[src/rtl/cpu_step_ctrl_if.sv]
// Board-side signals of the execution-enable controller.
// The DUT takes the slave modport; the driver of switches/slow clock takes master.
interface cpu_step_ctrl_if;
  logic        slow_clk;
  logic        run_sw;
  logic        step_btn;
  logic        halt_req;
  logic        cpu_en;
  logic [15:0] step_count;
  logic [1:0]  state;

  modport master (
    output slow_clk,
    output run_sw,
    output step_btn,
    output halt_req,
    input  cpu_en,
    input  step_count,
    input  state
  );

  modport slave (
    input  slow_clk,
    input  run_sw,
    input  step_btn,
    input  halt_req,
    output cpu_en,
    output step_count,
    output state
  );
endinterface

[src/rtl/cpu_step_ctrl.sv]
// Turns slow_clk rising edges into single-cycle cpu_en pulses (free-run, debounced step, core halt).
// Latency: slow_clk rise sampled at edge N -> cpu_en high N+2..N+3; no backpressure, presses in RUN/ARM are dropped.
module cpu_step_ctrl #(
  parameter int DEBOUNCE_CYCLES = 1000000,
  parameter int CNT_W           = 20
) (
  input  logic           clk_,
  input  logic           rst_n,
  cpu_step_ctrl_if.slave bus
);

  typedef enum logic [1:0] {
    HALT = 2'b00,
    RUN  = 2'b01,
    ARM  = 2'b10
  } state_e;

  localparam logic [CNT_W-1:0] DB_LAST = CNT_W'(DEBOUNCE_CYCLES - 1);

  logic             slow_meta_q, slow_meta_d;
  logic             slow_s_q,    slow_s_d;
  logic             slow_d_q,    slow_d_d;
  logic             run_meta_q,  run_meta_d;
  logic             run_s_q,     run_s_d;
  logic             btn_meta_q,  btn_meta_d;
  logic             btn_s_q,     btn_s_d;
  logic             btn_db_q,    btn_db_d;
  logic             btn_db_dly_q, btn_db_dly_d;
  logic [CNT_W-1:0] db_cnt_q,    db_cnt_d;
  state_e           state_q,     state_d;
  logic             cpu_en_q,    cpu_en_d;
  logic [15:0]      step_count_q, step_count_d;

  logic tick;
  logic btn_press;

  // Two-flop synchronisers plus the previous-value flop for slow-clock edge detection.
  always_comb begin
    slow_meta_d = bus.slow_clk;
    slow_s_d    = slow_meta_q;
    slow_d_d    = slow_s_q;
    run_meta_d  = bus.run_sw;
    run_s_d     = run_meta_q;
    btn_meta_d  = bus.step_btn;
    btn_s_d     = btn_meta_q;
  end

  assign tick      = slow_s_q & ~slow_d_q;
  assign btn_press = btn_db_q & ~btn_db_dly_q;

  // The accepted level flips only after btn_s has disagreed with it for DEBOUNCE_CYCLES edges in a row.
  always_comb begin
    btn_db_d     = btn_db_q;
    db_cnt_d     = '0;
    btn_db_dly_d = btn_db_q;
    if (btn_s_q != btn_db_q) begin
      if (db_cnt_q == DB_LAST) begin
        btn_db_d = btn_s_q;
        db_cnt_d = '0;
      end else begin
        db_cnt_d = db_cnt_q + CNT_W'(1);
      end
    end
  end

  always_comb begin
    state_d  = state_q;
    cpu_en_d = 1'b0;
    unique case (state_q)
      HALT: begin
        if (bus.halt_req) begin
          state_d = HALT;
        end else if (run_s_q) begin
          state_d = RUN;
        end else if (btn_press) begin
          state_d = ARM;
        end
      end
      RUN: begin
        if (bus.halt_req || !run_s_q) begin
          state_d = HALT;
        end else if (tick) begin
          cpu_en_d = 1'b1;
        end
      end
      ARM: begin
        if (bus.halt_req) begin
          state_d = HALT;
        end else if (tick) begin
          cpu_en_d = 1'b1;
          state_d  = HALT;
        end
      end
      default: begin
        state_d = HALT;
      end
    endcase
  end

  always_comb begin
    step_count_d = step_count_q + {15'd0, cpu_en_q};
  end

  always_ff @(posedge clk_ or negedge rst_n) begin
    if (!rst_n) begin
      slow_meta_q  <= 1'b0;
      slow_s_q     <= 1'b0;
      slow_d_q     <= 1'b0;
      run_meta_q   <= 1'b0;
      run_s_q      <= 1'b0;
      btn_meta_q   <= 1'b0;
      btn_s_q      <= 1'b0;
      btn_db_q     <= 1'b0;
      btn_db_dly_q <= 1'b0;
      db_cnt_q     <= '0;
      state_q      <= HALT;
      cpu_en_q     <= 1'b0;
      step_count_q <= 16'd0;
    end else begin
      slow_meta_q  <= slow_meta_d;
      slow_s_q     <= slow_s_d;
      slow_d_q     <= slow_d_d;
      run_meta_q   <= run_meta_d;
      run_s_q      <= run_s_d;
      btn_meta_q   <= btn_meta_d;
      btn_s_q      <= btn_s_d;
      btn_db_q     <= btn_db_d;
      btn_db_dly_q <= btn_db_dly_d;
      db_cnt_q     <= db_cnt_d;
      state_q      <= state_d;
      cpu_en_q     <= cpu_en_d;
      step_count_q <= step_count_d;
    end
  end

  assign bus.cpu_en     = cpu_en_q;
  assign bus.step_count = step_count_q;
  assign bus.state      = state_q;

endmodule

[src/flat_wrapper.sv]
// flat-port wrapper written by rule: the top's interface ports become plain ports
module cpu_step_ctrl_flat 
#(
  parameter int DEBOUNCE_CYCLES = 1000000,
  parameter int CNT_W           = 20
)
  (clk_, rst_n, bus_slow_clk, bus_run_sw, bus_step_btn, bus_halt_req, bus_cpu_en, bus_step_count, bus_state);
  cpu_step_ctrl_if bus_i ();
  input  logic clk_;
  input  logic rst_n;
  input wire logic [$bits(bus_i.slow_clk)-1:0] bus_slow_clk;
  input wire logic [$bits(bus_i.run_sw)-1:0] bus_run_sw;
  input wire logic [$bits(bus_i.step_btn)-1:0] bus_step_btn;
  input wire logic [$bits(bus_i.halt_req)-1:0] bus_halt_req;
  output wire logic [$bits(bus_i.cpu_en)-1:0] bus_cpu_en;
  output wire logic [$bits(bus_i.step_count)-1:0] bus_step_count;
  output wire logic [$bits(bus_i.state)-1:0] bus_state;
  assign bus_i.slow_clk = bus_slow_clk;
  assign bus_i.run_sw = bus_run_sw;
  assign bus_i.step_btn = bus_step_btn;
  assign bus_i.halt_req = bus_halt_req;
  assign bus_cpu_en = bus_i.cpu_en;
  assign bus_step_count = bus_i.step_count;
  assign bus_state = bus_i.state;
  cpu_step_ctrl #(.DEBOUNCE_CYCLES(DEBOUNCE_CYCLES), .CNT_W(CNT_W)) u_core (.clk_(clk_), .rst_n(rst_n), .bus(bus_i));
endmodule
[config.mk]
export PLATFORM = ihp-sg13g2
export DESIGN_NAME = cpu_step_ctrl_flat
export DESIGN_NICKNAME = d
export VERILOG_FILES = /design/src/rtl/cpu_step_ctrl_if.sv /design/src/rtl/cpu_step_ctrl.sv /design/src/flat_wrapper.sv
export SDC_FILE = /design/constraint.sdc
export NUM_CORES = 1
export LEC_CHECK = 0
export BUFFER_PORTS_ARGS = -buffer_cell sg13g2_buf_2
export CORE_MARGIN = 20
export CORE_UTILIZATION = 60
export DETAILED_ROUTE_END_ITERATION = 10
export PLACE_DENSITY_LB_ADDON = 0.2
export SLEW_MARGIN = 5
export SYNTH_ARGS = -nofsm -noshare
export SYNTH_HDL_FRONTEND = slang
export SYNTH_SLANG_ARGS = --single-unit
[constraint.sdc]
create_clock -name clk_ -period 2.3 [get_ports clk_]
set_clock_uncertainty 0.05 [all_clocks]
set_input_delay 0 -clock clk_ [delete_from_list [all_inputs] [get_ports clk_]]
set_output_delay 0 -clock clk_ [all_outputs]
set_load 0.05 [all_outputs]
[ihp-sg13g2_excerpts/config.mk]
# Some lines of ihp-sg13g2/config.mk
# The design's config.mk overrides what is set with ?=.
export DONT_USE_CELLS += \
sg13g2_lgcp_1 \
sg13g2_sighold \
sg13g2_slgcp_1 \
sg13g2_dfrbp_2
export IO_PLACER_V ?= Metal2
export IO_PLACER_H ?= Metal3
export CORE_MARGIN ?= 17.5
export PLACE_DENSITY ?= 0.65
export MIN_ROUTING_LAYER    ?= Metal2
export MAX_ROUTING_LAYER    ?= Metal5
[ihp-sg13g2_excerpts/tech.lef]
# Some lines of ihp-sg13g2/lef/sg13g2_tech.lef
LAYER Metal1
  TYPE ROUTING ;
  DIRECTION HORIZONTAL ;
  PITCH 0.42 ;
  WIDTH 0.16 ;
END Metal1
LAYER Metal2
  TYPE ROUTING ;
  DIRECTION VERTICAL ;
  PITCH 0.48 ;
  WIDTH 0.20 ;
END Metal2
LAYER Metal3
  TYPE ROUTING ;
  DIRECTION HORIZONTAL ;
  PITCH 0.42 ;
  WIDTH 0.20 ;
END Metal3
LAYER Metal4
  TYPE ROUTING ;
  DIRECTION VERTICAL ;
  PITCH 0.48 ;
  WIDTH 0.20 ;
END Metal4
LAYER Metal5
  TYPE ROUTING ;
  DIRECTION HORIZONTAL ;
  PITCH 0.42 ;
  WIDTH 0.20 ;
END Metal5
# Some lines of ihp-sg13g2/lef/sg13g2_stdcell.lef
SITE CoreSite
  CLASS CORE ;
  SIZE 0.48 BY 3.78 ;
END CoreSite
[ihp-sg13g2_excerpts/setRC.tcl]
# Some lines of ihp-sg13g2/setRC.tcl
# kohm/um and pF/um, for estimates until the routed wires are extracted.
set_layer_rc -layer Metal2 -resistance 2.53519E-03 -capacitance 1.69121E-04
set_layer_rc -layer Metal3 -resistance 1.54329E-03 -capacitance 1.82832E-04
set_layer_rc -layer Metal4 -resistance 6.31424E-04 -capacitance 1.66454E-04
set_layer_rc -layer Metal5 -resistance 6.84051E-04 -capacitance 8.57431E-05
set_wire_rc -signal -resistance 2.07259E-03 -capacitance 1.73072E-04
set_wire_rc -clock -resistance 2.48603E-03 -capacitance 1.44812E-04
[ihp-sg13g2_excerpts/cells.lib]
/* Parts of the Liberty data used for synthesis and timing (excerpt, values as in the source). It
   holds, for a selection of cell families, the type with the most instances after synthesis of the
   first run. It also covers part of the worst setup path after layout of the first run. Some of
   that path's arcs have their delay table, with only the index points near the path's slews and
   loads. The other tables are samples, cut to their first index points. Everything else is left
   out. */
/* ihp-sg13g2/lib/sg13g2_stdcell_typ_1p20V_25C.lib */
library (sg13g2_stdcell_typ_1p20V_25C) {
  delay_model : table_lookup;
  capacitive_load_unit (1,pf);
  leakage_power_unit : "1pW";
  time_unit : "1ns";
  voltage_unit : "1V";
  nom_temperature : 25;
  nom_voltage : 1.2;
  operating_conditions (sg13g2_stdcell_typ_1p20V_25C) {
    process : 1;
    temperature : 25;
    voltage : 1.2;
  }
  power_lut_template (POWER_7x7ds1) {
    variable_1 : input_transition_time;
    variable_2 : total_output_net_capacitance;
  }
  lu_table_template (TIMING_DELAY_7x7ds1) {
    variable_1 : input_net_transition;
    variable_2 : total_output_net_capacitance;
  }
  power_lut_template (passive_POWER_7x1ds1) {
    variable_1 : input_transition_time;
  }
  cell (sg13g2_a21oi_1) {
    area : 9.072;
    pin (Y) {
      direction : "output";
      function : "!((A1*A2)+B1)";
      timing () {
        related_pin : "A2";
        timing_sense : negative_unate;
        timing_type : combinational;
        cell_rise (TIMING_DELAY_7x7ds1) {
          index_1 ("0.0966, 0.174");
          index_2 ("0.001, 0.0234");
          values ( \
            "0.0831245, 0.219637", \
            "0.100136, 0.247476" \
          );
        }
      }
    }
    pin (A1) {
      direction : "input";
      capacitance : 0.00301392;
      rise_capacitance : 0.00298592;
      fall_capacitance : 0.00304192;
    }
    pin (A2) {
      direction : "input";
      capacitance : 0.00304949;
      rise_capacitance : 0.00309582;
      fall_capacitance : 0.00300316;
    }
    pin (B1) {
      direction : "input";
      capacitance : 0.00287829;
      rise_capacitance : 0.0029488;
      fall_capacitance : 0.00280779;
    }
  }
  cell (sg13g2_dfrbpq_1) {
    area : 48.9888;
    cell_leakage_power : 510.516;
    pin (Q) {
      direction : "output";
      function : "IQ";
      timing () {
        related_pin : "CLK";
        timing_sense : non_unate;
        timing_type : rising_edge;
        cell_rise (TIMING_DELAY_7x7ds1) {
          index_1 ("0.0186, 0.0966");
          index_2 ("0.0234, 0.039");
          values ( \
            "0.221556, 0.264872", \
            "0.259702, 0.303134" \
          );
        }
      }
    }
    pin (CLK) {
      direction : "input";
      capacitance : 0.00276968;
      rise_capacitance : 0.00296935;
      fall_capacitance : 0.00253673;
      internal_power () {
        rise_power (passive_POWER_7x1ds1) {
          index_1 ("0.0186, 0.0966");
          values ( \
            "0.0110468, 0.0106605" \
          );
        }
      }
    }
    pin (D) {
      direction : "input";
      capacitance : 0.00141962;
      rise_capacitance : 0.00140953;
      fall_capacitance : 0.00142972;
    }
    pin (RESET_B) {
      direction : "input";
      capacitance : 0.00508666;
      rise_capacitance : 0.00509659;
      fall_capacitance : 0.00507838;
    }
    ff (IQ,IQN) {
      clear : "RESET_B'";
      clocked_on : "CLK";
      next_state : "D";
    }
  }
  cell (sg13g2_inv_1) {
    area : 5.4432;
    cell_leakage_power : 63.0032;
    pin (Y) {
      direction : "output";
      function : "!(A)";
    }
    pin (A) {
      direction : "input";
      capacitance : 0.00286745;
      rise_capacitance : 0.0029192;
      fall_capacitance : 0.00281571;
    }
  }
  cell (sg13g2_nand2_1) {
    area : 7.2576;
    cell_leakage_power : 81.2456;
    pin (Y) {
      direction : "output";
      function : "!(A*B)";
    }
    pin (A) {
      direction : "input";
      capacitance : 0.00288593;
      rise_capacitance : 0.00292764;
      fall_capacitance : 0.00284422;
    }
    pin (B) {
      direction : "input";
      capacitance : 0.00297812;
      rise_capacitance : 0.00309603;
      fall_capacitance : 0.0028602;
    }
  }
  cell (sg13g2_nand3b_1) {
    area : 12.7008;
    pin (Y) {
      direction : "output";
      function : "!(!A_N*B*C)";
      timing () {
        related_pin : "C";
        timing_sense : negative_unate;
        timing_type : combinational;
        cell_fall (TIMING_DELAY_7x7ds1) {
          index_1 ("0.3294, 0.6408");
          index_2 ("0.001, 0.0234");
          values ( \
            "0.125252, 0.297875", \
            "0.156048, 0.372453" \
          );
        }
      }
    }
    pin (A_N) {
      direction : "input";
      capacitance : 0.00222256;
      rise_capacitance : 0.00225252;
      fall_capacitance : 0.00219259;
    }
    pin (B) {
      direction : "input";
      capacitance : 0.00297309;
      rise_capacitance : 0.00307879;
      fall_capacitance : 0.00286738;
    }
    pin (C) {
      direction : "input";
      capacitance : 0.00298984;
      rise_capacitance : 0.00311115;
      fall_capacitance : 0.00286853;
    }
  }
  cell (sg13g2_nor2_1) {
    area : 7.2576;
    cell_leakage_power : 82.9235;
    pin (Y) {
      direction : "output";
      function : "!(A+B)";
    }
    pin (A) {
      direction : "input";
      capacitance : 0.00304068;
      rise_capacitance : 0.00301218;
      fall_capacitance : 0.00306918;
    }
    pin (B) {
      direction : "input";
      capacitance : 0.00291906;
      rise_capacitance : 0.00299277;
      fall_capacitance : 0.00284534;
    }
  }
  cell (sg13g2_nor4_1) {
    area : 10.8864;
    pin (Y) {
      direction : "output";
      function : "!(A+B+C+D)";
      timing () {
        related_pin : "A";
        timing_sense : negative_unate;
        timing_type : combinational;
        cell_rise (TIMING_DELAY_7x7ds1) {
          index_1 ("0.3294, 0.6408");
          index_2 ("0.001, 0.0234, 0.039");
          values ( \
            "0.18102, 0.462158, 0.646941", \
            "0.208862, 0.519243, 0.710474" \
          );
        }
      }
    }
    pin (A) {
      direction : "input";
      capacitance : 0.00298675;
      rise_capacitance : 0.0029524;
      fall_capacitance : 0.00302109;
    }
    pin (B) {
      direction : "input";
      capacitance : 0.003003;
      rise_capacitance : 0.00299387;
      fall_capacitance : 0.00301212;
    }
    pin (C) {
      direction : "input";
      capacitance : 0.00297233;
      rise_capacitance : 0.00298617;
      fall_capacitance : 0.00295848;
    }
    pin (D) {
      direction : "input";
      capacitance : 0.00283259;
      rise_capacitance : 0.00292446;
      fall_capacitance : 0.00274073;
    }
  }
  cell (sg13g2_xnor2_1) {
    area : 14.5152;
    cell_leakage_power : 194.767;
    pin (Y) {
      direction : "output";
      function : "!(A^B)";
      internal_power () {
        related_pin : "B";
        rise_power (POWER_7x7ds1) {
          index_1 ("0.0186, 0.0966");
          index_2 ("0.001, 0.0234");
          values ( \
            "0.00795466, 0.0079216", \
            "0.00761747, 0.00777512" \
          );
        }
      }
    }
    pin (A) {
      direction : "input";
      capacitance : 0.00562179;
      rise_capacitance : 0.00565498;
      fall_capacitance : 0.0055886;
    }
    pin (B) {
      direction : "input";
      capacitance : 0.00508831;
      rise_capacitance : 0.00510961;
      fall_capacitance : 0.00506701;
    }
  }
}
Word level (Yosys, flattened, before mapping)
Cells that the tools add are included.
{"block": "op_classes", "n_bitwise": 4, "magnitude_cmp": 0, "div": 0, "n_mux": 13, "n_eq_ne": 7, "n_shift": 0, "addsub": 2, "n_mul": 0, "reduce_logical": 5}
{"cell": "two-way mux 20 bit", "count": 2}
{"cell": "adder 20 x 1 -> 20 bit (second input constant)", "count": 1}
{"cell": "equality test 20 bit (second input constant)", "count": 1}
{"cell": "adder 16 x 1 -> 16 bit", "count": 1}
{"cell": "two-way mux 2 bit", "count": 6}
{"cell": "case mux 2 bit (3 select lines)", "count": 1}
{"cell": "!= test 4 x 2 -> 1 bit (second input constant)", "count": 1}
{"cell": "two-way mux 1 bit", "count": 3}
{"cell": "!= test 3 x 2 -> 1 bit (second input constant)", "count": 1}
{"cell": "AND reduction 3 bit", "count": 1}
{"cell": "bitwise AND 1 bit", "count": 2}
{"cell": "equality test 2 x 1 -> 1 bit (second input constant)", "count": 1}
{"cell": "equality test 2 bit (second input constant)", "count": 1}
{"cell": "zero test 2 bit", "count": 1}
{"cell": "!= test 2 x 1 -> 1 bit (second input constant)", "count": 1}
{"cell": "inverter 1 bit", "count": 2}
{"cell": "case mux 1 bit (2 select lines)", "count": 1}
{"cell": "AND reduction 2 bit", "count": 1}
{"cell": "zero test 1 bit", "count": 1}
{"cell": "logical OR 1 bit", "count": 1}
{"cell": "!= test 1 bit", "count": 1}
{"block": "word_totals", "wordCells": 44, "out_inout_bits": 19, "n_memories": 0, "latch_bits": 0, "mem_bits_rw": 0, "mem_bits_ro": 0, "in_bits": 6, "regBits": 48}

Depth between registers and ports, before layout
Gate-level depths: netlist of the first run.
{"block": "depth", "ltp_word": 6, "depth_mapped": 5, "depth_no_buf": 4}

Worst setup path before layout of the first run
OpenSTA, ideal clock, no wires.
{"block": "synth_timing", "path_type": "reg-to-reg", "start": "reg u_core.step_count_q[0], in the netlist u_core.bus.step_count[0]", "end": "reg u_core.step_count_q[13], in the netlist u_core.bus.step_count[13]", "slack_ps": 1053, "required_ps": 2120, "path_stages_with_launch": 6, "arrival_ps": 1067, "cell_sequence": "dfrbpq_1 -> nand4_1 -> buf_2 -> nor4_1 -> nand3_1 -> xnor2_1"}
{"block": "synth_via", "elab_chain_len": 1}
{"element": "start: declaration", "line": "cpu_step_ctrl.sv:32", "rtl": "logic [15:0] step_count_q, step_count_d;"}
{"element": "start signal: assignment", "line": "cpu_step_ctrl.sv:132", "rtl": "step_count_q <= step_count_d;"}
{"element": "adder 16 x 1 -> 16 bit", "line": "cpu_step_ctrl.sv:101", "rtl": "step_count_d = step_count_q + {15'd0, cpu_en_q};"}
{"element": "net u_core.step_count_d[13]", "line": "cpu_step_ctrl.sv:32"}
The timed path passes the listed nets, and every way through them passes these cells.
A chain may end at the register's enable or synchronous reset.

Worst setup path after layout of the first run
{"block": "layout_timing", "start": "reg u_core.db_cnt_q[0]", "end": "reg u_core.db_cnt_q[17]"}
{"block": "layout_via", "elab_chain_len": 3, "elab_cells_between_ends": 4}
{"element": "start: declaration", "line": "cpu_step_ctrl.sv:29", "rtl": "logic [CNT_W-1:0] db_cnt_q, db_cnt_d;"}
{"element": "start signal: assignment", "line": "cpu_step_ctrl.sv:129", "rtl": "db_cnt_q <= db_cnt_d;"}
{"element": "adder 20 x 1 -> 20 bit or equality test 20 bit (tied branches)", "line": "cpu_step_ctrl.sv:61, cpu_step_ctrl.sv:57"}
{"element": "two-way mux 20 bit (*)", "line": "cpu_step_ctrl.sv:57", "rtl": "if (db_cnt_q == DB_LAST) begin"}
{"element": "two-way mux 20 bit (*)", "line": "cpu_step_ctrl.sv:56", "rtl": "if (btn_s_q != btn_db_q) begin"}
{"element": "net u_core.db_cnt_d[17]", "line": "cpu_step_ctrl.sv:29"}
The timed path passes the listed nets; every way through them passes the cells marked *.

The excerpt's cells in the synthesized netlist of the first run
{"cell_type": "dfrbpq_1", "count": 48, "total_area_um2": 2351.5}
{"cell_type": "xnor2_1", "count": 22, "total_area_um2": 319.3}
{"cell_type": "nor2_1", "count": 22, "total_area_um2": 159.7}
{"cell_type": "nand2_1", "count": 14, "total_area_um2": 101.6}
{"cell_type": "nor4_1", "count": 7, "total_area_um2": 76.2}
{"cell_type": "inv_1", "count": 7, "total_area_um2": 38.1}
{"cell_type": "a21oi_1", "count": 5, "total_area_um2": 45.4}
{"cell_type": "nand3b_1", "count": 2, "total_area_um2": 25.4}
{"cell_type": "other types (18)", "count": 57, "total_area_um2": 658.6}
{"cell_type": "total", "count": 184, "total_area_um2": 3775.8}

Worst setup path after layout of the first run, arc by arc
Extracted parasitics: loads include the wires, and delays are computed at the effective capacitance, not at the whole load.
{"block": "layout_launch", "path_type": "reg-to-reg", "launch_clock_arrival_ns": 0.2201}
{"cell_type": "dfrbpq_1", "pins": "CLK->Q", "edge_in_out": "rise->rise", "input_wire_delay_ns": 0.0000, "input_transition_ns": 0.0464, "load_pF": 0.0260, "cell_delay_ns": 0.2423, "out_arrival_ns": 0.4624}
{"cell_type": "nand4_1", "pins": "B->Y", "edge_in_out": "rise->fall", "input_wire_delay_ns": 0.0001, "input_transition_ns": 0.1112, "load_pF": 0.0313, "cell_delay_ns": 0.3491, "out_arrival_ns": 0.8116}
{"cell_type": "nor4_1", "pins": "A->Y", "edge_in_out": "fall->rise", "input_wire_delay_ns": 0.0004, "input_transition_ns": 0.3629, "load_pF": 0.0165, "cell_delay_ns": 0.3807, "out_arrival_ns": 1.1927}
{"cell_type": "nand3b_1", "pins": "C->Y", "edge_in_out": "rise->fall", "input_wire_delay_ns": 0.0002, "input_transition_ns": 0.3412, "load_pF": 0.0077, "cell_delay_ns": 0.1785, "out_arrival_ns": 1.3713}
{"cell_type": "a21oi_1", "pins": "A2->Y", "edge_in_out": "fall->rise", "input_wire_delay_ns": 0.0001, "input_transition_ns": 0.1134, "load_pF": 0.0023, "cell_delay_ns": 0.0947, "out_arrival_ns": 1.4662}
{"block": "layout_path_end", "arrival_ns": 1.4662, "required_ns": 2.3400, "slack_ns": 0.8739}

==> results of run 1 <==
per-stage QoR:
| step | setup slack [ns] | std cells | instance area [um2] | util [%] | hold slack (ns) |
|---|---|---|---|---|---|
| 3_3_place_gp | 0.936 | 213 | 4020 | 67.5 | 0.0423 |
| 3_5_place_dp | 0.912 | 213 | 4020 | 67.5 | 0.0423 |
| 4_1_cts | 0.901 | 227 | 4230 | 71.1 | 0.148 |
| 6_report | 0.874 | 227 | 4230 | 71.1 | 0.146 |
| 5_1_grt | 0.749 | 227 | 4230 | 71.1 | 0.151 |
| 2_1_floorplan | 1.05 | 184 | 3780 | - | -0.0178 |
logic make-up (layout without fill, tap and decap cells):
kind of cell / after synthesis / in the layout
and+or+nand+nor: 82 / 82
DFF: 48 / 48
muxes: 3 / 3
xor gates and xnor gates: 31 / 31
AOI/OAI and AO/OA: 9 / 9
buffers and inverters: 11 / 54
worst register-to-register path, stage by stage (launching register included):
cell and delay (ns):
dfrbpq_1 0.24, nand4_1 0.35, nor4_1 0.38, nand3b_1 0.18, a21oi_1 0.09
cell usage in the layout (no fill, tap or decap), types with 7 or more instances in the layout:
cell type	n
nand2_1	14
buf_1	9
nor4_1	7
nand4_1	10
inv_1	7
buf_2	24
xor2_1	9
buf_4	9
xnor2_1	22
dfrbpq_1	48
nor2_1	22
area by class of cell:
type                            count  share of cell area [%]
Sequential cell                    48                    55.6
Multi-Input combinational cell    125                    31.8
Timing Repair Buffer               38                    8.62
Clock buffer                        9                    3.09
Inverter                            7                   0.901
power by group through the flow:
stage / Sequential, mW / Combinational (mW) / Clock, mW
floorplan: 1.22 / 0.0155 / 0
global placement: 1.19 / 0.0831 / 0
detailed placement: 1.19 / 0.0848 / 0
CTS: 1.18 / 0.0905 / 0.319
global route: 1.18 / 0.0958 / 0.351
finish: 1.18 / 0.0892 / 0.308
worst min path at each step:
stage,startpoint,end,slack (ns),cells past startpoint
2_1_floorplan,bus_step_btn,u_core.btn_meta_q,-0.02,0
3_3_place_gp,bus_run_sw,u_core.run_meta_q,0.04,1
3_5_place_dp,bus_step_btn,u_core.btn_meta_q,0.04,1
4_1_cts,u_core.run_meta_q,u_core.run_s_q,0.15,0
5_1_grt,u_core.run_meta_q,u_core.run_s_q,0.15,0
6_report,u_core.run_meta_q,u_core.run_s_q,0.15,0
routing by layer:
metal / vias to the layer above / wire [um] / global-route usage (%)
Metal3: 37 / 2230 / 8.23
Metal4: 0 / 272 / 0.0681
Metal1: 753 / - / -
Metal2: 661 / 3000 / 15.8
Metal5: - / 0 / 0
repair_timing:
action,in CTS,in global routing
hold buffers,5,0
hold endpoints to repair,10,0
setup buffers,0,0
==> impl_metrics.csv, run 1 <==
group,metric,value,unit
outcome,outcome,"completed",
sta,setup_viol,0,
pwr,p_leak,128,nW
setup_path,r2r_end,"u_core.db_cnt_q[17]",
synthesis,yosysTopAreaCell,"dfrbpq_1",
cells_and_area,max_flop_register,"u_core.db_cnt_q",
setup_path,cp_max_fo,8,
pwr,comb_power_share,5.7,%
cells_and_area,syn2layout_area_growth,12.1,%
setup_path,worst-path-buf-inv,0,
setup_path,endpoint,"u_core.db_cnt_q[17]",
cts,clock_sinks,48,
pwr,pwr-share-seq,74.8,%
floorplan,die_w,119,um
cts,cts_resized,0,
setup_path,start_kind,"flop",
cells_and_area,fillCellCount,267,
sta,fin_crit,1.43,ns
synthesis,synth_compound_gate_area_share,2.16,%
sta,rsz0062_at_grt,"false",
routing,wl,5.51,mm
synthesis,synthDominantCellAreaShare,62.3,%
setup_path,critical_path_depth,4,
routing,postRouteAntennaNets,0,
pwr,power_density,372,nW/um2
floorplan,coreArea,5950,um2
pwr,swShare,15.4,%
cts,cts_root_buf,"buf_4",
setup_path,cp_slowest_cell,"nor4_1",
cells_and_area,antenna_cells,0,
job,drv_cap,0,
routing,drtPass1Iterations,4,
sta,drv_fanout,0,
pwr,clockPowerShare,19.5,%
synthesis,synth.ff_latch_count,48,
hold_path,hold_class,"reg2reg",
global_routing,grt_max_degree,9,
routing,wl_per_cell,24.3,um
cells_and_area,drive_above_1_share,15.4,%
pwr,ir_worst_vdd,0.00254,V
global_routing,grt_pass1_wl,8.92,mm
sta,final-hold-violation-count,0,
cts,clk_latency,0.22,ns
cells_and_area,largest_reg_flops,20,
placement,dp_hpwl,4.12,mm
synthesis,ys.warnings.count,1,
synthesis,netlist-cell-type-count,26,
cts,cts_tree,"done",
sta,fin_crit_sh,62.0,%
cells_and_area,multi_input_area,1350,um2
synthesis,synth-simple-area-share,20.1,%
sta,max_clock_freq,0.701,GHz
cts,htree_levels,3,
pwr,p_sw,0.243,mW
routing,drc,0,
sta,slew_headroom,85.0,%
synthesis,avgSynthCellArea,20.5,um2
setup_path,rr_worst_depth,4,
setup_path,crit_arrival,1.47,ns
setup_path,rrSetupSlack,0.87,ns
synthesis,syn_nets,190,
floorplan,taps,0,
pwr,total_power,1.58,mW
synthesis,netlist_top_cells_count,"dfrbpq_1, nor2_1, xnor2_1",
placement,port-buffer-count,24,
pwr,p_int,1.33,mW
setup_path,crit_required,2.34,ns
cts,cts_made_buffers,9,
sta,slew_violations,0,
floorplan,initial_core_util,63.4,%
synthesis,synthXorXnorAreaFrac,11.9,%
floorplan,die_y,119,um
cells_and_area,regArea,2350,um2
setup_path,cp_cell_sequence,"nand4_1 > nor4_1 > nand3b_1 > a21oi_1",
setup_path,critical_path_class,"reg2reg",
global_routing,grt_pass1_vias,1468,
setup_path,cp-startpoint,"u_core.db_cnt_q[0]",
setup_path,end_kind,"flop",
cts,clock_path_buffers,2,
synthesis,syn_area,3780,um2
synthesis,synth_comb_area_leader,"simple AND/OR/NAND/NOR gates",
floorplan,dieArea,14200,um2
sta,tightest_slew,0.376,ns
setup_path,crit_path_max_incr_delay,0.38,ns
synthesis,ys.flop_type,"dfrbpq_1",
synthesis,syn_inst,184,
global_routing,grt.total_usage,5.76,%
global_routing,antenna_found_initial,0,
floorplan,num_rows,20,
cts,clk_pin_slew,0.05,ns
routing,vias,1451,
synthesis,yosysSeqAreaShare,62.3,%
synthesis,ys_top_cells_by_area,"dfrbpq_1, xnor2_1, nor2_1",
setup_path,critical_path.top_delay_family,"simple AND/OR/NAND/NOR gates",
floorplan,io_pins,25,
routing,initialDrtViolationCount,83,
synthesis,synth.most_common_cell,"dfrbpq_1",
cells_and_area,fin_nets,235,
synthesis,synth_mux_area_share,1.44,%
placement,place.gp.congestion,0.500,
routing,viasPerCell,6.39,
setup_path,regToRegStartpoint,"u_core.db_cnt_q[0]",
sta,tns,0,ns
global_routing,overflow,0,
No activity file was read; power rests on OpenSTA's default activity.
==> inputs of run 2 (changes only) <==
Settings changed: CORE_UTILIZATION 60 to 51.
Clock period 2.3 ns to 1.3 ns, I/O delays scaled along.
==> run 2 against run 1 <==
- routed wire length decreased by 4.7%
- critical endpoint is now u_core.db_cnt_q[16]
- non-clock buffer count rose by 4
- combinational power up 76%
- power grew 77%
- sequential power rose by 76%
- count of clock-buffer cells in the layout unchanged
- setup slack got worse by 0.78 ns
- clock power up 76%
- sequential share of layout area fell by 0.84 points
- largest power group unchanged
==> impl_metrics.csv, run 2 (same netlist as run 1, synthesis figures left out) <==
group,metric,value,unit
outcome,outcome,"completed",
cts,clock_sinks,48,
cts,clock_path_buffers,2,
routing,drt-metal2-wl,2.96,mm
global_routing,grtUsagemetal2,13.4,%
placement,port-buffer-count,24,
global_routing,grtUsagemetal3,7.32,%
cts,clk_pin_slew,0.04,ns
global_routing,grt_busiest_layer,"Metal2",
pwr,swShare,15.2,%
global_routing,grt_max_degree,9,
routing,viasPerCell,6.00,
floorplan,io_pins,25,
sta,fin_crit_sh,92.8,%
hold_path,hold_class,"reg2reg",
floorplan,dieArea,15900,um2
setup_path,worst-path-buf-inv,1,
sta,tns,0,ns
pwr,clockPowerShare,19.5,%
global_routing,grt.total_usage,4.98,%
setup_path,crit_required,1.36,ns
sta,rsz0062_at_grt,"false",
setup_path,cp_cell_sequence,"and4_2 > nand4_1 > o21ai_1 > buf_1 > nor2_1",
cells_and_area,mostFrequentLayoutCell,"dfrbpq_1",
pwr,p_sw,0.424,mW
routing,wl_per_cell,22.7,um
pwr,power_density,648,nW/um2
placement,dpl_cell_area,4050,um2
setup_path,cp_slowest_cell,"and4_2",
sta,tightest_slew,0.249,ns
sta,final-hold-violation-count,0,
sta,max_clock_freq,0.829,GHz
routing,postRouteAntennaNets,0,
setup_path,rrSetupSlack,0.09,ns
setup_path,critical_path_class,"reg2reg",
global_routing,globalRoutemetal4Util,0,%
global_routing,grt_pass1_vias,1446,
sta,slew_headroom,90.1,%
setup_path,critical_path.top_delay_family,"simple AND/OR/NAND/NOR gates",
setup_path,cp-startpoint,"u_core.db_cnt_q[0]",
cells_and_area,final_area,4300,um2
cells_and_area,largest_reg_flops,20,
routing,wl_metal4,79,um
floorplan,taps,0,
cts,cts_root_buf,"buf_4",
global_routing,antenna_found_initial,0,
cells_and_area,utilization,60.5,%
setup_path,r2r_end,"u_core.db_cnt_q[16]",
cells_and_area,drive_above_1_share,17.3,%
global_routing,grt_pass1_wl,8.71,mm
cells_and_area,antenna_cells,0,
floorplan,die_w,126,um
cells_and_area,max_flop_register,"u_core.db_cnt_q",
hold_path,whs_path_depth,0,
routing,wl,5.25,mm
pwr,p_leak,196,nW
cts,cts_made_buffers,9,
cts,htree_levels,3,
pwr,total_power,2.78,mW
placement,place.gp.congestion,0.480,
cts,clk_latency,0.22,ns
setup_path,regToRegStartpoint,"u_core.db_cnt_q[0]",
setup_path,start_kind,"flop",
cells_and_area,final_cell_mix,"dfrbpq_1, buf_2, xnor2_1, nor2_1, nand2_1",
cells_and_area,syn2layout_area_growth,13.8,%
setup_path,crit_path_max_incr_delay,0.25,ns
job,drv_cap,0,
routing,drc,0,
setup_path,rr_worst_depth,5,
routing,wl_metal3,2.21,mm
sta,drv_fanout,0,
setup_path,end_kind,"flop",
hold_path,whs_endpoint,"u_core.btn_s_q",
cts,cts_tree,"done",
floorplan,initial_core_util,53.1,%
pwr,pwr-share-seq,74.9,%
pwr,comb_power_share,5.6,%
routing,initialDrtViolationCount,27,
hold_path,hp-start,"u_core.btn_meta_q",
global_routing,overflow,0,
pwr,p_int,2.36,mW
pwr,ir_worst_vdd,0.00505,V
placement,dp_hpwl,3.97,mm
floorplan,die_y,126,um
sta,fin_crit,1.21,ns
setup_path,crit_arrival,1.27,ns
floorplan,coreArea,7110,um2
routing,vias,1385,
cts,cts_setup_buffers,0,
cells_and_area,fin_nets,239,
sta,whs,0.147,ns
sta,slew_violations,0,
setup_path,cp_max_fo,6,
sta,setup_viol,0,
routing,drtPass1Iterations,4,
floorplan,num_rows,22,
## run 2: changes by cell type in the layout (fill, tap and decap cells not counted)
cell    previous run  this run
nor4_2             1         4
buf_1              9        11
nor4_1             7         4
buf_2             24        26
## run 2: layout make-up
class,instances,area [um2]
fillers,365,2810
flip-flops and latches,48,2350
multi-input cells,125,1380
repair buffers,42,397
clock buffers,9,131
inverters,7,38.1
## run 2: worst max-delay path by stage
stage,to,slack (ns),cells past startpoint
global route,u_core.db_cnt_q[18],0.005,5
detailed placement,u_core.db_cnt_q[17],0.06,5
floorplan,u_core.bus.step_count[13],0.05,5
finish,u_core.db_cnt_q[16],0.09,5
global placement,u_core.db_cnt_q[17],0.07,5
CTS,u_core.db_cnt_q[17],0.04,5
## run 2: timing repair
item / CTS / global route
gates resized for setup: 0 / 4
endpoints found under the hold margin: 7 / 0
hold buffers: 5 / 0
setup endpoints to repair: 0 / 7
## run 2: per-stage QoR
stage | setup WS, ns | cells
after CTS | 0.0422 | 231
after global placement | 0.0725 | 217
after global routing | 0.00547 | 231
after detailed placement | 0.0565 | 217
final | 0.0931 | 231
after floorplan | 0.0527 | 184
## run 2: worst register-to-register path, delay by kind of cell (launching register included)
family | cells | stage delay (ns)
compound gates | 1 | 0.16
buf+inv | 1 | 0.17
flops | 1 | 0.24
simple gates | 3 | 0.47
## run 2: power groups by stage
stage	Sequential (mW)	Clock [mW]	Combinational [mW]
2_1_floorplan	2.16	0	0.0273
3_3_place_gp	2.10	0	0.150
3_5_place_dp	2.11	0	0.152
4_1_cts	2.08	0.570	0.161
5_1_grt	2.09	0.616	0.169
6_report	2.08	0.542	0.157
## run 2: routing by layer
| layer | vias to the layer above | share of wire (%) |
|---|---|---|
| Metal1 | 768 | - |
| Metal2 | 603 | 56 |
| Metal3 | 14 | 42 |
| Metal4 | 0 | 1.5 |
| Metal5 | - | 0 |
==> inputs of run 3 (changes only) <==
Settings changed: MAX_ROUTING_LAYER set to Metal4.
==> run 3 against run 2 <==
- core utilization is the same
- global-route usage is 2.0 points higher
- power about the same
- final area unchanged
- largest power group unchanged
- fmax is 0.10% higher
- critical path type unchanged
- register-to-register slack about the same
- highest routed layer unchanged
- combinational power about the same
- largest cell class unchanged
- routed wire length grew 0.15%
- sequential power is essentially flat
==> impl_metrics.csv, run 3 (same netlist as run 1, synthesis figures left out) <==
group,metric,value,unit
cells_and_area,final_cell_mix,"dfrbpq_1, buf_2, xnor2_1, nor2_1, nand2_1",
sta,final-hold-violation-count,0,
outcome,outcome,"completed",
cts,htree_levels,3,
routing,postRouteAntennaNets,0,
sta,tightest_slew,0.248,ns
pwr,clockPowerShare,19.5,%
setup_path,rr_worst_depth,5,
floorplan,die_w,126,um
routing,viasPerCell,5.98,
pwr,p_leak,196,nW
setup_path,crit_arrival,1.27,ns
global_routing,grt_pass1_vias,1446,
setup_path,critical_path_class,"reg2reg",
sta,slew_violations,0,
hold_path,whs_endpoint,"u_core.btn_s_q",
cells_and_area,fillCellCount,365,
pwr,p_int,2.36,mW
pwr,power_density,648,nW/um2
sta,setup_viol,0,
floorplan,die_y,126,um
hold_path,hold_class,"reg2reg",
sta,rsz0062_at_grt,"false",
cts,clock_path_buffers,2,
floorplan,initial_core_util,53.1,%
cts,cts_tree,"done",
cts,cts_root_buf,"buf_4",
sta,tns,0,ns
placement,dp_hpwl,3.97,mm
cts,clk_pin_slew,0.04,ns
global_routing,grt_max_degree,9,
routing,initialDrtViolationCount,32,
placement,place.gp.congestion,0.590,
cells_and_area,drive_above_1_share,17.3,%
routing,drt-metal2-wl,2.98,mm
cts,cts_made_buffers,9,
pwr,comb_power_share,5.6,%
cells_and_area,max_flop_register,"u_core.db_cnt_q",
cts,clk_latency,0.22,ns
cells_and_area,antenna_cells,0,
global_routing,grt.total_usage,6.95,%
cts,cts_setup_buffers,0,
cells_and_area,syn2layout_area_growth,13.8,%
setup_path,crit_required,1.36,ns
routing,wl_per_cell,22.8,um
cells_and_area,largest_reg_flops,20,
routing,drc,0,
job,drv_cap,0,
setup_path,rrSetupSlack,0.09,ns
routing,wl_metal3,2.22,mm
sta,max_clock_freq,0.829,GHz
sta,fin_crit_sh,92.7,%
sta,drv_fanout,0,
hold_path,whs_path_depth,0,
setup_path,regToRegStartpoint,"u_core.db_cnt_q[6]",
routing,wl_metal4,66,um
floorplan,dieArea,15900,um2
floorplan,taps,0,
hold_path,hp-start,"u_core.btn_meta_q",
cells_and_area,mostFrequentLayoutCell,"dfrbpq_1",
setup_path,cp_max_fo,8,
floorplan,coreArea,7110,um2
global_routing,antenna_found_initial,0,
setup_path,r2r_end,"u_core.db_cnt_q[13]",
cells_and_area,utilization,60.5,%
placement,port-buffer-count,24,
pwr,pwr-share-seq,74.8,%
pwr,p_sw,0.425,mW
sta,slew_headroom,90.1,%
routing,wl,5.26,mm
floorplan,io_pins,25,
pwr,ir_worst_vdd,0.00505,V
floorplan,num_rows,22,
routing,vias,1382,
sta,fin_crit,1.21,ns
cells_and_area,fin_nets,239,
setup_path,end_kind,"flop",
cts,clock_sinks,48,
sta,whs,0.147,ns
global_routing,grt_pass1_wl,8.75,mm
setup_path,start_kind,"flop",
global_routing,overflow,0,
pwr,total_power,2.78,mW
routing,drtPass1Iterations,4,
pwr,swShare,15.3,%
## run 3: cell counts in the layout (fill, tap and decap cells not counted)
No cell type changed its count.
## run 3: power by group through the flow
| stage | combinational [mW] | clock, mW | sequential [mW] |
|---|---|---|---|
| final | 0.157 | 0.543 | 2.08 |
| after floorplan | 0.0273 | 0 | 2.16 |
| after detailed placement | 0.152 | 0 | 2.11 |
| after global routing | 0.169 | 0.618 | 2.09 |
| after global placement | 0.150 | 0 | 2.10 |
| after CTS | 0.161 | 0.570 | 2.08 |
## run 3: metal layers
metal	global-route usage, %	vias to the layer above	share of wire, %
Metal1	-	765	-
Metal2	13.4	607	57
Metal3	7.32	10	42
Metal4	0	0	1.3
Metal5	-	-	0
## run 3: worst max-delay path, cell delays in order, from the launching register on
cell      delay (ns)
dfrbpq_1        0.22
nand4_1         0.13
buf_1           0.17
nor4_1          0.26
nand2_1         0.11
mux2_1          0.14
## run 3: worst max path at each step
stage                                        start  slack [ns]  depth (start not counted)                   endpoint
after floorplan           u_core.bus.step_count[0]        0.05                          5  u_core.bus.step_count[13]
after global placement          u_core.db_cnt_q[0]        0.07                          5        u_core.db_cnt_q[17]
after detailed placement        u_core.db_cnt_q[0]        0.06                          5        u_core.db_cnt_q[17]
after CTS                       u_core.db_cnt_q[0]        0.04                          5        u_core.db_cnt_q[17]
after global routing            u_core.db_cnt_q[7]       0.006                          5        u_core.db_cnt_q[18]
final                           u_core.db_cnt_q[6]        0.09                          5        u_core.db_cnt_q[13]
## run 3: repair_timing
action                                 CTS  global route
hold buffers                             5             0
setup endpoints to repair                0             7
endpoints found under the hold margin    7             0
gates resized for setup                  0             4
## run 3: cell type report
class / instances / area [um2] / share of cell area [%]
Multi-Input combinational cell: 125 / 1380 / 32.1
Sequential cell: 48 / 2350 / 54.7
Timing Repair Buffer: 42 / 397 / 9.25
Inverter: 7 / 38.1 / 0.887
Clock buffer: 9 / 131 / 3.04
## run 3: metrics by stage
stage / std cells / area (um2) / setup WS [ns]
after floorplan: 184 / 3780 / 0.0527
after global placement: 217 / 4050 / 0.0725
after detailed placement: 217 / 4050 / 0.0565
after CTS: 231 / 4260 / 0.0422
after global routing: 231 / 4300 / 0.00622
final: 231 / 4300 / 0.0944
